**src/rtl/uart_tx_sched.sv**
```systemverilog
// uart_tx_sched: frame scheduler for the UART transmit path.
// It accepts one word on each valid/ready handshake and sends it on the
// serial line as: a start bit, the data bits LSB first, an optional parity
// bit, then one or two stop bits. Every bit lasts baud_div clock cycles.
// The divisor and the frame options are latched at accept, so changes
// made mid-frame only take effect on the next frame.
//
// Ports:
//   clk, rst_n   clock and asynchronous active-low reset
//   baud_div     clock cycles per bit (0 is treated as 1)
//   parity_en    add a parity bit; parity_odd selects odd (1) or even (0)
//   stop2        two stop bits instead of one
//   tx_data      word to send; tx_valid / tx_ready form the handshake
//   tx           serial output (registered, idles high)
//   busy         a frame is in progress (registered)
module uart_tx_sched #(
  parameter int DIV_W  = 16,
  parameter int DATA_W = 8
) (
  input  logic              clk,
  input  logic              rst_n,
  input  logic [DIV_W-1:0]  baud_div,
  input  logic              parity_en,
  input  logic              parity_odd,
  input  logic              stop2,
  input  logic [DATA_W-1:0] tx_data,
  input  logic              tx_valid,
  output logic              tx_ready,
  output logic              tx,
  output logic              busy
);

  localparam int IDX_W = $clog2(DATA_W);

  typedef enum logic [2:0] {S_IDLE, S_START, S_DATA, S_PARITY, S_STOP} state_t;

  state_t              r_state, w_state_nxt;
  logic [DIV_W-1:0]    r_cnt, w_cnt_nxt;
  logic [DIV_W-1:0]    r_div, w_div_nxt;
  logic [DATA_W-1:0]   r_shift, w_shift_nxt;
  logic [IDX_W-1:0]    r_bit_idx, w_bit_idx_nxt;
  logic                r_stop_idx, w_stop_idx_nxt;
  logic                r_par, r_par_en, r_stop2;
  logic                r_tx, r_ready, r_busy;
  logic                w_tx_nxt, w_ready_nxt, w_busy_nxt;
  logic                w_accept, w_bit_end, w_last_stop, w_data_end;
  logic [DIV_W-1:0]    w_div_eff;

  assign w_accept    = tx_valid && r_ready;
  assign w_bit_end   = (r_state != S_IDLE) && (r_cnt == r_div - 1'b1);
  assign w_data_end  = w_bit_end && (r_state == S_DATA) &&
                       (r_bit_idx == IDX_W'(DATA_W - 1));
  // r_stop_idx counts stop bits already sent; the last one has index stop2.
  assign w_last_stop = w_bit_end && (r_state == S_STOP) && (r_stop_idx == r_stop2);
  assign w_div_eff   = (baud_div == '0) ? DIV_W'(1) : baud_div;

  // State register plus frame datapath registers
  always_ff @(posedge clk or negedge rst_n) begin
    if (!rst_n) begin
      r_state    <= S_IDLE;
      r_cnt      <= '0;
      r_div      <= DIV_W'(1);
      r_shift    <= '0;
      r_bit_idx  <= '0;
      r_stop_idx <= 1'b0;
      r_par      <= 1'b0;
      r_par_en   <= 1'b0;
      r_stop2    <= 1'b0;
      r_tx       <= 1'b1;
      r_ready    <= 1'b1;
      r_busy     <= 1'b0;
    end else begin
      r_state    <= w_state_nxt;
      r_cnt      <= w_cnt_nxt;
      r_div      <= w_div_nxt;
      r_shift    <= w_shift_nxt;
      r_bit_idx  <= w_bit_idx_nxt;
      r_stop_idx <= w_stop_idx_nxt;
      r_tx       <= w_tx_nxt;
      r_ready    <= w_ready_nxt;
      r_busy     <= w_busy_nxt;
      if (w_accept) begin
        r_par    <= (^tx_data) ^ parity_odd;
        r_par_en <= parity_en;
        r_stop2  <= stop2;
      end
    end
  end

  // Next-state logic
  always_comb begin
    w_state_nxt = r_state;
    case (r_state)
      S_IDLE:   if (w_accept) w_state_nxt = S_START;
      S_START:  if (w_bit_end) w_state_nxt = S_DATA;
      S_DATA:   if (w_data_end) w_state_nxt = r_par_en ? S_PARITY : S_STOP;
      S_PARITY: if (w_bit_end) w_state_nxt = S_STOP;
      S_STOP:   if (w_last_stop) w_state_nxt = w_accept ? S_START : S_IDLE;
      default:  w_state_nxt = S_IDLE;
    endcase
  end

  // Counter, shift register and bit indices for the next cycle
  always_comb begin
    w_cnt_nxt      = r_cnt + 1'b1;
    w_div_nxt      = r_div;
    w_shift_nxt    = r_shift;
    w_bit_idx_nxt  = r_bit_idx;
    w_stop_idx_nxt = r_stop_idx;
    if (w_accept || w_bit_end || r_state == S_IDLE) w_cnt_nxt = '0;
    if (w_accept) begin
      w_div_nxt      = w_div_eff;
      w_shift_nxt    = tx_data;
      w_bit_idx_nxt  = '0;
      w_stop_idx_nxt = 1'b0;
    end else if (w_bit_end && r_state == S_DATA) begin
      w_shift_nxt   = r_shift >> 1;
      w_bit_idx_nxt = w_data_end ? '0 : r_bit_idx + 1'b1;
    end else if (w_bit_end && r_state == S_STOP) begin
      w_stop_idx_nxt = !w_last_stop;
    end
  end

  // Registered outputs are computed from the next state so that tx falls
  // on the accept edge and tx_ready rises on the edge that opens the last
  // cycle of the final stop bit.
  always_comb begin
    w_tx_nxt    = 1'b1;
    w_busy_nxt  = (w_state_nxt != S_IDLE);
    w_ready_nxt = 1'b0;
    case (w_state_nxt)
      S_START:  w_tx_nxt = 1'b0;
      S_DATA:   w_tx_nxt = w_shift_nxt[0];
      S_PARITY: w_tx_nxt = r_par;
      default:  w_tx_nxt = 1'b1;
    endcase
    if (w_state_nxt == S_IDLE)
      w_ready_nxt = 1'b1;
    else if (w_state_nxt == S_STOP && w_stop_idx_nxt == r_stop2 &&
             w_cnt_nxt == r_div - 1'b1)
      w_ready_nxt = 1'b1;
  end

  assign tx       = r_tx;
  assign tx_ready = r_ready;
  assign busy     = r_busy;

endmodule

```
**config.mk**
```make
export PLATFORM = ihp-sg13g2
export DESIGN_NAME = uart_tx_sched
export DESIGN_NICKNAME = d
export VERILOG_FILES = /design/src/rtl/uart_tx_sched.sv
export SDC_FILE = /design/constraint.sdc
export NUM_CORES = 1
export LEC_CHECK = 0
export ABC_AREA = 1
export BUFFER_PORTS_ARGS = -buffer_cell sg13g2_buf_4
export CAP_MARGIN = 10
export CORE_MARGIN = 30
export CORE_UTILIZATION = 38
export CTS_BUF_LIST = sg13g2_buf_2
export CTS_CLUSTER_DIAMETER = 150
export DETAILED_ROUTE_END_ITERATION = 12
export GPL_TIMING_DRIVEN = 0
export SLEW_MARGIN = 10
export SYNTH_ARGS = -nofsm -noshare
export SYNTH_HDL_FRONTEND = slang
export SYNTH_SLANG_ARGS = --single-unit
```
**constraint.sdc**
```tcl
create_clock -name clk -period 4.1 [get_ports clk]
set_clock_uncertainty 0.05 [all_clocks]
set_input_delay 0.82 -clock clk [delete_from_list [all_inputs] [get_ports clk]]
set_output_delay 0.82 -clock clk [all_outputs]
set_load 0.005 [all_outputs]
```
# Yosys cells after proc, flatten, opt, wreduce, memory -nomap -nowiden
# Cells that the tools add are included.
# word_totals
regBits,53
input_bits,30
out_inout_bits,3
wordCells,69
# classes
n_addsub,3
eq_ne,13
n_mux,21
bitwise,1
n_reduce_logical,18
# op_table
cell,n
16-bit == test,2
16-bit 2-to-1 mux,2
3-bit 2-to-1 mux,9
16-bit by 1-bit adder with 16-bit output (second input constant),1
16-bit zero test,1
8-bit 2-to-1 mux,2
16-bit by 1-bit subtractor with 16-bit output (second input constant),1
3-bit one-hot mux with 5 select lines,1
3-bit by 2-bit == test with 1-bit output (second input constant),4
3-bit == test (second input constant),3
1-bit logical AND,8
8-bit XOR reduction,1
3-bit by 1-bit == test with 1-bit output (second input constant),2
3-bit zero test,2
1-bit 2-to-1 mux,6
3-bit nonzero test,2
3-bit by 1-bit adder with 3-bit output (second input constant),1
1-bit one-hot mux with 3 select lines,1
1-bit == test,2
1-bit logical OR,2
2-bit nonzero test,1
1-bit zero test,1
1-bit bitwise XOR,1

# Longest topological paths before layout
# Gate-level depths: netlist of the first run.
# logic_depth
depth_word,14
mapped_depth,28
ltp_nobuf,27

# Least setup slack after synthesis of the first run
# OpenSTA, ideal clock, no wires.
# synth_path
path_kind,flip-flop to flip-flop
startpoint,reg r_div[0]
endpoint,reg r_ready (netlist: tx_ready)
arrival_ns,2.039
required_ns,3.927
path_slack_ns,1.888
stages_incl_launch_ff,22
n_path_buf,2
synth_period_minus_slack_ns,2.212
path_cell_list,dfrbpq_1 inv_4 nor3_2 nand3_1 nor3_2 nand3_1 nor3_2 nand3_1 nand2_1 nand2_1 xnor2_1 nor2b_1 nand3_1 buf_4 buf_4 nand3_1 xnor2_1 nand2_1 nor2_1 nand2_1 nor2_1 a21oi_1
# synth_between
elab_chain_len,14
word_cells_on_any_way,27
# synth_lines
item,line_no,rtl
"start, declared",39,"logic [DIV_W-1:0] r_div, w_div_nxt;"
"start signal, assigned",75,r_div <= w_div_nxt;
16-bit by 1-bit subtractor with 16-bit output (*),"50, 140",
branches (longest 12 deep; another with 16-bit == test),n/a,
1-bit 2-to-1 mux (*),137,if (w_state_nxt == S_IDLE)
"end signal, assigned",80,r_ready <= w_ready_nxt;
"end, declared",44,"logic r_tx, r_ready, r_busy;"
# Mark *: on every way between the ends.
# A chain may end at the register's enable or synchronous reset.

# Worst setup path after layout of the first run
# layout_path
startpoint,reg r_div[0]
endpoint,reg r_ready (netlist: tx_ready)
# layout_between
word_cells_on_any_way,27
# layout_rtl
item,line_no,rtl
16-bit by 1-bit subtractor with 16-bit output (*),50,assign w_bit_end = (r_state != S_IDLE) && (r_cnt == r_div - 1'b1);
16-bit == test (*),50,
1-bit logical AND (*),50,
"1-bit logical AND, on equally long branches (2 in a row)","54, 51",
"3-bit 2-to-1 mux, on equally long branches","98, 96",
3-bit one-hot mux with 5 select lines (*),93,case (r_state)
net w_state_nxt[2],37,"state_t r_state, w_state_nxt;"
3-bit == test,139,else if (w_state_nxt == S_STOP && w_stop_idx_nxt == r_stop2 &&
1-bit logical AND (2 in a row),139,
1-bit 2-to-1 mux,139,
1-bit 2-to-1 mux (*),137,
# Mark *: on every way through the listed nets, which the timed path passes. The rest lies on a longest branch.

==> impl_metrics.yaml, run 1 <==
global_routing:
  grt_pass1_wl_um: 17500
  grt_max_degree: 9
  grt_pass1_vias: 2902
  antenna_found_initial: 0
  grt_usage_pct: 4.48
  grt_overflow_total: 0
logic_synthesis:
  synth_top_cells_by_area: "dfrbpq_1 (44%), nand2_1 (11%), xnor2_1 (9.1%)"
  ys_top_cells_by_count: "nand2_1 (88), inv_1 (61), nor2_1 (55)"
  netlist_area_sq_um: 5920
  synth-seq-cells: 53
  synth_top_area_cell: "dfrbpq_1"
  synth_nets: 462
  yosys_warnings: 1
  synth_top_area_share_pct: 43.9
  syn_inst: 432
  avgSynthCellArea_sq_um: 13.7
  yosysMostFrequentCell: "nand2_1"
  synth.distinct_cells: 27
  yosysSeqAreaShare_pct: 43.9
  synth_ff_type: "dfrbpq_1"
critical_path:
  worstPathCellList: "inv_4 > nor3_2 > nand3_1 > nor3_2 > nand3_1 > nor3_2 > nand3_1 > nand2_1 > nand2_1 > xnor2_1 > nor2b_1 > nand3_1 > buf_4 > nor2b_2 > buf_8 > buf_1 > nand3_1 > nand3b_1 > nand3_1 > nor2_1 > a21oi_1"
  cpPeakStageDelay_ns: 0.29
  r2r_slack_ns: 1.23
  r2r_start: "r_div[0]$_DFFE_PN1P_"
  crit_required_ns: 4.22
  crit_top_cell: "nand3_1"
  slowest_stage: "dfrbpq_1"
  cp.depth: 21
  r2r_cells: 21
  worstSetupEndpointType: "flip-flop"
  r2r_end: "tx_ready$_DFF_PN1_"
  worstSetupPathType: "flip-flop to flip-flop"
  critPathArrivalTime_ns: 2.98
  crit_family: "simple AND/OR/NAND/NOR gates"
  worstSetupStartpointType: "flip-flop"
  timing.critical_path.buf_inv: 4
  critPathMaxFanout: 8
place:
  dpl.cell_count: 483
  io_buffers: 32
  gp_congestion: 0.489
  place_hpwl_um: 8890
  postPlaceCellArea_sq_um: 6520
timing:
  tightest_slew_ns: 0.249
  min_period_ns: 2.87
  final_max_slew_viol_count: 0
  whs_ns: 0.247
  hold_violations: 0
  fin_setup_tns_ns: 0
  post-route-period-util_pct: 69.9
  rsz0062_at_grt: "false"
  slew_headroom_pct: 90.1
  setup_viol: 0
  fmax_ghz: 0.349
  drv_fanout: 0
cts:
  clkTransAtPathRegs_ns: 0.08
  ctsResizeCount: 0
  tritoncts: "done"
  htreeDepth: 3
  postCtsHoldBufs: 0
  cts_made_buffers: 9
  cts_max_path_buffers: 2
  cts_root_buf: "buf_2"
  cts_setup_buffers: 0
  cts.sinks: 53
  insertion_delay_ns: 0.27
power:
  p_int_uw: 1150
  clock_power_share_pct: 9.8
  p_comb_share_pct: 30.3
  power.total_uw: 1600
  switching_share_pct: 28.1
  seqPwrFrac_pct: 59.9
  leakagePower_uw: 0.548
  power.density_nw_per_um2: 242
  ir_worst_vdd_v: 0.00236
  switchingPower_uw: 451
die:
  die_w_um: 185
  coreArea_sq_um: 15000
  taps: 0
  dieArea_sq_um: 34100
  die_h_um: 185
  start_util_pct: 39.3
  rows: 32
  ios: 33
routing:
  vias_per_cell: 5.55
  drtPass1Iterations: 4
  wl_metal2_um: 6070
  wirelength_um: 10900
  drt_iter0_markers: 132
  dr_total_vias: 2746
  drc: 0
  routedWlPerCell_um: 22.0
  wl_metal4_um: 70
  wl_metal3_um: 4730
  drtAntennaViolNets: 0
finish:
  fillers: 959
  areaGrowthSynthToFinish_pct: 11.8
  final_cell_area_sq_um: 6620
  drive_gt1_share_pct: 11.5
  layout.cells.non_filler: 495
  nets: 524
  num_antenna_cells: 0
min_path:
  hold_class: "flip-flop to flip-flop"
  worstHoldStart: "r_bit_idx[2]$_DFFE_PN0P_"
  holdPathEnd: "r_bit_idx[2]$_DFFE_PN0P_"
  whs_path_depth: 1
flow_run:
  cap_violations: 0
outcome:
  status: "complete, no violations"
-- flip-flops by register name, summed over array words and instances (netlist names) --
signal	cells
r_bit_idx	3
r_shift	8
tx_ready	1
r_stop2	1
r_stop_idx	1
tx	1
r_div	16
r_par_en	1
r_par	1
r_state	3
r_cnt	16
busy	1
-- power groups by stage --
stage	clock [uW]	combinational, uW	sequential [uW]
3_3_place_gp	0	465	973
2_1_floorplan	0	361	963
4_1_cts	163	489	960
5_1_grt	182	551	971
3_5_place_dp	0	485	978
6_report	157	485	960
-- metal layers --
metal,global-route usage [%],share of wire (%),vias to the layer above
Metal5,0,0.083,-
Metal4,0,0.64,2
Metal3,7.06,43,25
Metal2,11.3,56,1188
Metal1,-,-,1531
-- how the worst max path moves through the flow --
stage	to	start
after floorplan	tx_ready$_DFF_PN1_	r_div[0]$_DFFE_PN1P_
after global placement	tx_ready$_DFF_PN1_	r_div[0]$_DFFE_PN1P_
after detailed placement	tx_ready$_DFF_PN1_	r_div[0]$_DFFE_PN1P_
after CTS	tx_ready$_DFF_PN1_	r_div[0]$_DFFE_PN1P_
after global routing	tx$_DFF_PN1_	r_div[0]$_DFFE_PN1P_
final	tx_ready$_DFF_PN1_	r_div[0]$_DFFE_PN1P_
-- layout by cell type (no fill, tap or decap), types with 5 or more instances in the layout --
master	instances
o21ai_1	14
a21oi_1	23
inv_1	64
xnor2_1	37
buf_4	35
a22oi_1	6
nand2_1	88
nand4_1	7
dfrbpq_1	53
nand2b_1	8
xor2_1	7
nor3_1	9
buf_2	9
nand3b_1	5
buf_1	24
nand3_1	29
nor2_1	55
-- per-stage QoR --
step / setup slack, ns / util (%)
6_report: 1.23 / 44.0
3_5_place_dp: 1.25 / 43.4
2_1_floorplan: 1.89 / -
4_1_cts: 1.22 / 44.0
3_3_place_gp: 1.47 / 42.4
5_1_grt: 0.888 / 44.0
-- layout make-up --
cell class	instances	area [sq um]	area share (%)
clock inverters	3	16.3	0.247
plain buffers	9	103	1.56
repair buffers	51	602	9.10
clock buffers	9	81.6	1.23
flip-flops and latches	53	2600	39.2
inverters	63	350	5.29
multi-input cells	307	2870	43.3
-- logic make-up (layout without fill, tap and decap cells) --
group | Yosys count | after routing | share of synthesized area [%]
muxes | 1 | 1 | 0.307
buffers and inverters | 72 | 135 | 7.67
DFF | 53 | 53 | 43.9
and+or+nand+nor | 219 | 219 | 30.6
AOI/OAI and AO/OA | 43 | 43 | 6.77
xor gates and xnor gates | 44 | 44 | 10.8
Note: power is estimated with default switching activity, not from simulation.
==> run 2: changes to the inputs <==
Clock period 4.1 ns to 2.96 ns, I/O delays scaled along.
==> run 2 against run 1 <==
Compared with the run above:
- non-clock buffer count rose by 7
- critical path type unchanged
- register-to-register slack lost 0.99 ns
- first-iteration DRC count increased by 6.8%
- worst setup slack got worse by 0.99 ns
- fmax grew 5.5%
- final area is 1.0% higher
- utilization increased by 0.46 points
- wire length is 0.87% higher
- die area stayed put
==> impl_metrics.yaml, run 2 (same netlist as run 1, synthesis figures left out) <==
outcome:
  status: "complete, no violations"
timing:
  post-route-period-util_pct: 91.8
  min_period_ns: 2.72
  drv_fanout: 0
  hold_violations: 0
  setup_viol: 0
  tightest_slew_ns: 0.251
  final_max_slew_viol_count: 0
  rsz0062_at_grt: "false"
  fmax_ghz: 0.368
  slew_headroom_pct: 90.0
  fin_setup_tns_ns: 0
finish:
  layout.cells.non_filler: 502
  fillers: 958
  multi_input_area_sq_um: 2880
  nets: 531
  final_common_cell: "nand2_1"
  reg.largest.list: "r_cnt x16, r_div x16, r_shift x8"
  areaGrowthSynthToFinish_pct: 13.0
  drive_gt1_share_pct: 12.2
  seq_area_sq_um: 2600
  num_antenna_cells: 0
  final_cell_mix: "nand2_1 (88), inv_1 (64), nor2_1 (55)"
power:
  ir_worst_vdd_v: 0.00343
  leakagePower_uw: 0.543
  power.density_nw_per_um2: 333
cts:
  cts.sinks: 53
  cts_max_path_buffers: 2
  htreeDepth: 3
  clkTransAtPathRegs_ns: 0.08
  cts_root_buf: "buf_2"
  tritoncts: "done"
  insertion_delay_ns: 0.28
  postCtsHoldBufs: 0
  cts_made_buffers: 9
min_path:
  hold_class: "flip-flop to flip-flop"
routing:
  dr_total_vias: 2764
  drc: 0
  wirelength_um: 11000
  vias_per_cell: 5.51
  drtPass1Iterations: 4
  routedWlPerCell_um: 21.9
  drtAntennaViolNets: 0
  drt_iter0_markers: 141
global_routing:
  antenna_found_initial: 0
  grt_max_degree: 9
  grt_usage_pct: 4.48
  grt_pass1_wl_um: 17500
  grt_pass1_vias: 2902
  grt_overflow_total: 0
critical_path:
  crit_required_ns: 3.08
  critPathMaxFanout: 8
  slowest_stage: "dfrbpq_2"
  cpPeakStageDelay_ns: 0.26
  worstSetupStartpointType: "flip-flop"
  worstSetupPathType: "flip-flop to flip-flop"
  r2r_slack_ns: 0.24
  crit_top_cell: "nand3_1"
  worstPathCellList: "inv_4 > nor3_2 > nand3_1 > nor3_2 > nand3_1 > nor3_2 > nand3_1 > buf_1 > buf_1 > nand3_1 > nand2_1 > nand3_1 > nor2b_1 > nand3_1 > buf_4 > buf_4 > buf_1 > nand3_1 > xnor2_1 > nand2_1 > nor2_1 > nand2_1 > nor2_1 > a21oi_1"
  critPathArrivalTime_ns: 2.84
  worstSetupEndpointType: "flip-flop"
die:
  dieArea_sq_um: 34100
  ios: 33
  taps: 0
  coreArea_sq_um: 15000
  rows: 32
  die_h_um: 185
  start_util_pct: 39.3
  die_w_um: 185
place:
  io_buffers: 32
  place_hpwl_um: 8890
  dpl.cell_count: 483
  gp_congestion: 0.489
flow_run:
  cap_violations: 0
==> run 2: final timing paths <==
check	startpoint	to	cells after the start
setup reg to reg	r_div[0]$_DFFE_PN1P_	tx_ready$_DFF_PN1_	24
setup / recovery	r_div[0]$_DFFE_PN1P_	tx_ready$_DFF_PN1_	24
max in group asynchronous	rst_n	r_cnt[14]$_DFF_PN0_	3
hold / removal	r_bit_idx[2]$_DFFE_PN0P_	r_bit_idx[2]$_DFFE_PN0P_	1
min in group asynchronous	rst_n	r_cnt[5]$_DFF_PN0_	2
hold reg to reg	r_bit_idx[2]$_DFFE_PN0P_	r_bit_idx[2]$_DFFE_PN0P_	1
==> run 2: final cells by class <==
| class | instances | area share, % |
|---|---|---|
| Buffer | 9 | 1.55 |
| Multi-Input combinational cell | 307 | 43.1 |
| Inverter | 63 | 5.24 |
| Clock inverter | 3 | 0.244 |
| Sequential cell | 53 | 38.9 |
| Timing Repair Buffer | 58 | 9.80 |
| Clock buffer | 9 | 1.22 |
==> run 2: report_power, final <==
part / switching, uW / internal, uW
clock: 154 / 63.7
combinational: 383 / 290
sequential: 92.9 / 1240
==> run 2: layer usage <==
layer / track usage, % / share of wire, % / vias up / wire [um]
Metal4: 0 / 0.97 / 0 / 106
Metal5: 0 / 0 / - / 0
Metal1: - / - / 1544 / -
Metal3: 7.06 / 43 / 29 / 4750
Metal2: 11.3 / 56 / 1191 / 6120
==> run 2: through the flow <==
step | worst slack, ns | power (uW) | hold slack (ns) | utilization (%) | area, sq um
6_report | 0.244 | 2230 | 0.247 | 44.5 | 6690
5_1_grt | 0.00203 | 2370 | 0.283 | 44.5 | 6690
4_1_cts | 0.0811 | 2230 | 0.248 | 44.0 | 6620
3_5_place_dp | 0.111 | 2030 | 0.227 | 43.4 | 6520
3_3_place_gp | 0.333 | 1990 | 0.223 | 42.4 | 6380
2_1_floorplan | 0.748 | 1830 | 0.210 | - | 5920
==> run 2: what timing repair did <==
item                       4_1_cts  5_1_grt
setup buffers                    0        7
setup endpoints to repair        0        6
gates resized for setup          0        4
==> run 2: critical path, delay by kind of cell, from the launching register on <==
family / cells / cell delay [ns]
simple gates: 16 / 1.48
compound gates: 1 / 0.06
flops: 1 / 0.26
xor+xnor: 1 / 0.11
buf+inv: 6 / 0.62
==> run 3: changes to the inputs <==
--- a/config.mk
+++ b/config.mk
@@ -16,2 +16,3 @@
 export GPL_TIMING_DRIVEN = 0
+export MAX_ROUTING_LAYER = Metal4
 export SLEW_MARGIN = 10
==> constraint.sdc (replaced) <==
create_clock -name clk -period 2.96 [get_ports clk]
set_clock_uncertainty 0.05 [all_clocks]
set_input_delay 0.74 -clock clk [delete_from_list [all_inputs] [get_ports clk]]
set_output_delay 0.74 -clock clk [all_outputs]
set_load 0.005 [all_outputs]
==> run 3 against run 2 <==
Compared with the run above:
- flip-flop and latch count unchanged
- wire length up 0.22%
- power about the same
- clock-buffer cell count unchanged
- die area unchanged
- clock power about the same
- final area unchanged
- sequential share of layout area unchanged
- critical path depth unchanged
- critical endpoint unchanged
- largest cell class unchanged
- largest power group unchanged
- highest routed layer unchanged
==> impl_metrics.yaml, run 3 (same netlist as run 1, synthesis figures left out) <==
routing:
  routedWlPerCell_um: 21.9
  drc: 0
  drt_iter0_markers: 108
  drtPass1Iterations: 4
  wirelength_um: 11000
  vias_per_cell: 5.51
  drtAntennaViolNets: 0
  dr_total_vias: 2768
critical_path:
  worstSetupEndpointType: "flip-flop"
  crit_top_cell: "nand3_1"
  critPathLaunch: "r_div[0]$_DFFE_PN1P_"
  critPathArrivalTime_ns: 2.84
  worstSetupPathType: "flip-flop to flip-flop"
  r2r_start: "r_div[0]$_DFFE_PN1P_"
  r2r_cells: 24
  cp-endpoint: "tx_ready$_DFF_PN1_"
  worstSetupStartpointType: "flip-flop"
  r2r_slack_ns: 0.24
  crit_family: "simple AND/OR/NAND/NOR gates"
  cpPeakStageDelay_ns: 0.26
  worstPathCellList: "inv_4 > nor3_2 > nand3_1 > nor3_2 > nand3_1 > nor3_2 > nand3_1 > buf_1 > buf_1 > nand3_1 > nand2_1 > nand3_1 > nor2b_1 > nand3_1 > buf_4 > buf_4 > buf_1 > nand3_1 > xnor2_1 > nand2_1 > nor2_1 > nand2_1 > nor2_1 > a21oi_1"
  cp.depth: 24
  critPathMaxFanout: 8
  slowest_stage: "dfrbpq_2"
  timing.critical_path.buf_inv: 6
  crit_required_ns: 3.08
  r2r_end: "tx_ready$_DFF_PN1_"
cts:
  insertion_delay_ns: 0.27
  cts_made_buffers: 9
  tritoncts: "done"
  postCtsHoldBufs: 0
  cts.sinks: 53
  cts_max_path_buffers: 2
  clkTransAtPathRegs_ns: 0.08
  htreeDepth: 3
  cts_root_buf: "buf_2"
place:
  gp_congestion: 0.603
  io_buffers: 32
  place_hpwl_um: 8890
  dpl.cell_count: 483
timing:
  post-route-period-util_pct: 91.9
  min_period_ns: 2.72
  setup_viol: 0
  fin_setup_tns_ns: 0
  tightest_slew_ns: 0.253
  final_max_slew_viol_count: 0
  rsz0062_at_grt: "false"
  hold_violations: 0
  whs_ns: 0.252
  fmax_ghz: 0.367
  drv_fanout: 0
  slew_headroom_pct: 89.9
power:
  ir_worst_vdd_v: 0.00343
  power.total_uw: 2220
  power.density_nw_per_um2: 333
  leakagePower_uw: 0.543
die:
  coreArea_sq_um: 15000
  rows: 32
  die_w_um: 185
  ios: 33
  start_util_pct: 39.3
  taps: 0
  die_h_um: 185
  dieArea_sq_um: 34100
finish:
  final_cell_mix: "nand2_1 (88), inv_1 (64), nor2_1 (55)"
  num_antenna_cells: 0
  layout.cells.non_filler: 502
  reg.largest.list: "r_cnt x16, r_div x16, r_shift x8"
  nets: 531
  final_common_cell: "nand2_1"
  areaGrowthSynthToFinish_pct: 13.0
  drive_gt1_share_pct: 12.2
  finish.utilization_pct: 44.5
global_routing:
  grt_pass1_vias: 2915
  grt_pass1_wl_um: 17600
  antenna_found_initial: 0
  grt_usage_pct: 6.23
  grt_max_degree: 9
  grt_overflow_total: 0
flow_run:
  cap_violations: 0
min_path:
  worstHoldStart: "r_bit_idx[2]$_DFFE_PN0P_"
  hold_class: "flip-flop to flip-flop"
outcome:
  status: "complete, no violations"
-- run 3: cell counts in the layout (fill, tap and decap cells not counted) --
Identical to the previous run, type by type.
-- run 3: worst min-delay path by stage --
| stage | slack, ns | depth (start not counted) | to |
|---|---|---|---|
| 5_1_grt | 0.28 | 1 | r_bit_idx[2]$_DFFE_PN0P_ |
| 6_report | 0.25 | 1 | r_bit_idx[2]$_DFFE_PN0P_ |
| 3_3_place_gp | 0.22 | 1 | r_bit_idx[2]$_DFFE_PN0P_ |
| 4_1_cts | 0.25 | 1 | r_bit_idx[2]$_DFFE_PN0P_ |
| 3_5_place_dp | 0.23 | 1 | r_bit_idx[2]$_DFFE_PN0P_ |
| 2_1_floorplan | 0.21 | 1 | r_bit_idx[2]$_DFFE_PN0P_ |
-- run 3: layout make-up --
| class | count | area, sq um |
|---|---|---|
| buffer | 9 | 103 |
| clock buffer | 9 | 81.6 |
| clock inverter | 3 | 16.3 |
| fill | 958 | 8350 |
| inverter | 63 | 350 |
| multi-input combinational | 307 | 2880 |
| sequential | 53 | 2600 |
| timing repair buffer | 58 | 655 |
-- run 3: report_power, final --
group	switching (uW)	total, uW	internal, uW
Combinational	383	673	290
Clock	152	216	63.7
Sequential	93.0	1340	1240
Total	627	2220	1600
-- run 3: repair_timing --
action,in CTS,in global routing
setup endpoints to repair,0,6
resized for setup,0,4
setup buffers,0,7
-- run 3: per-layer routing --
metal	global-route usage, %	routed length, um	up-vias	part of all wire [%]
Metal1	-	-	1544	-
Metal2	11.4	6100	1192	55
Metal3	7.05	4760	32	43
Metal4	0	141	0	1.3
Metal5	-	0	-	0
-- run 3: through the flow --
stage,setup WS [ns],area (sq um)
6_report,0.239,6690
3_3_place_gp,0.333,6380
3_5_place_dp,0.111,6520
2_1_floorplan,0.748,5920
4_1_cts,0.0811,6620
5_1_grt,0.00178,6690
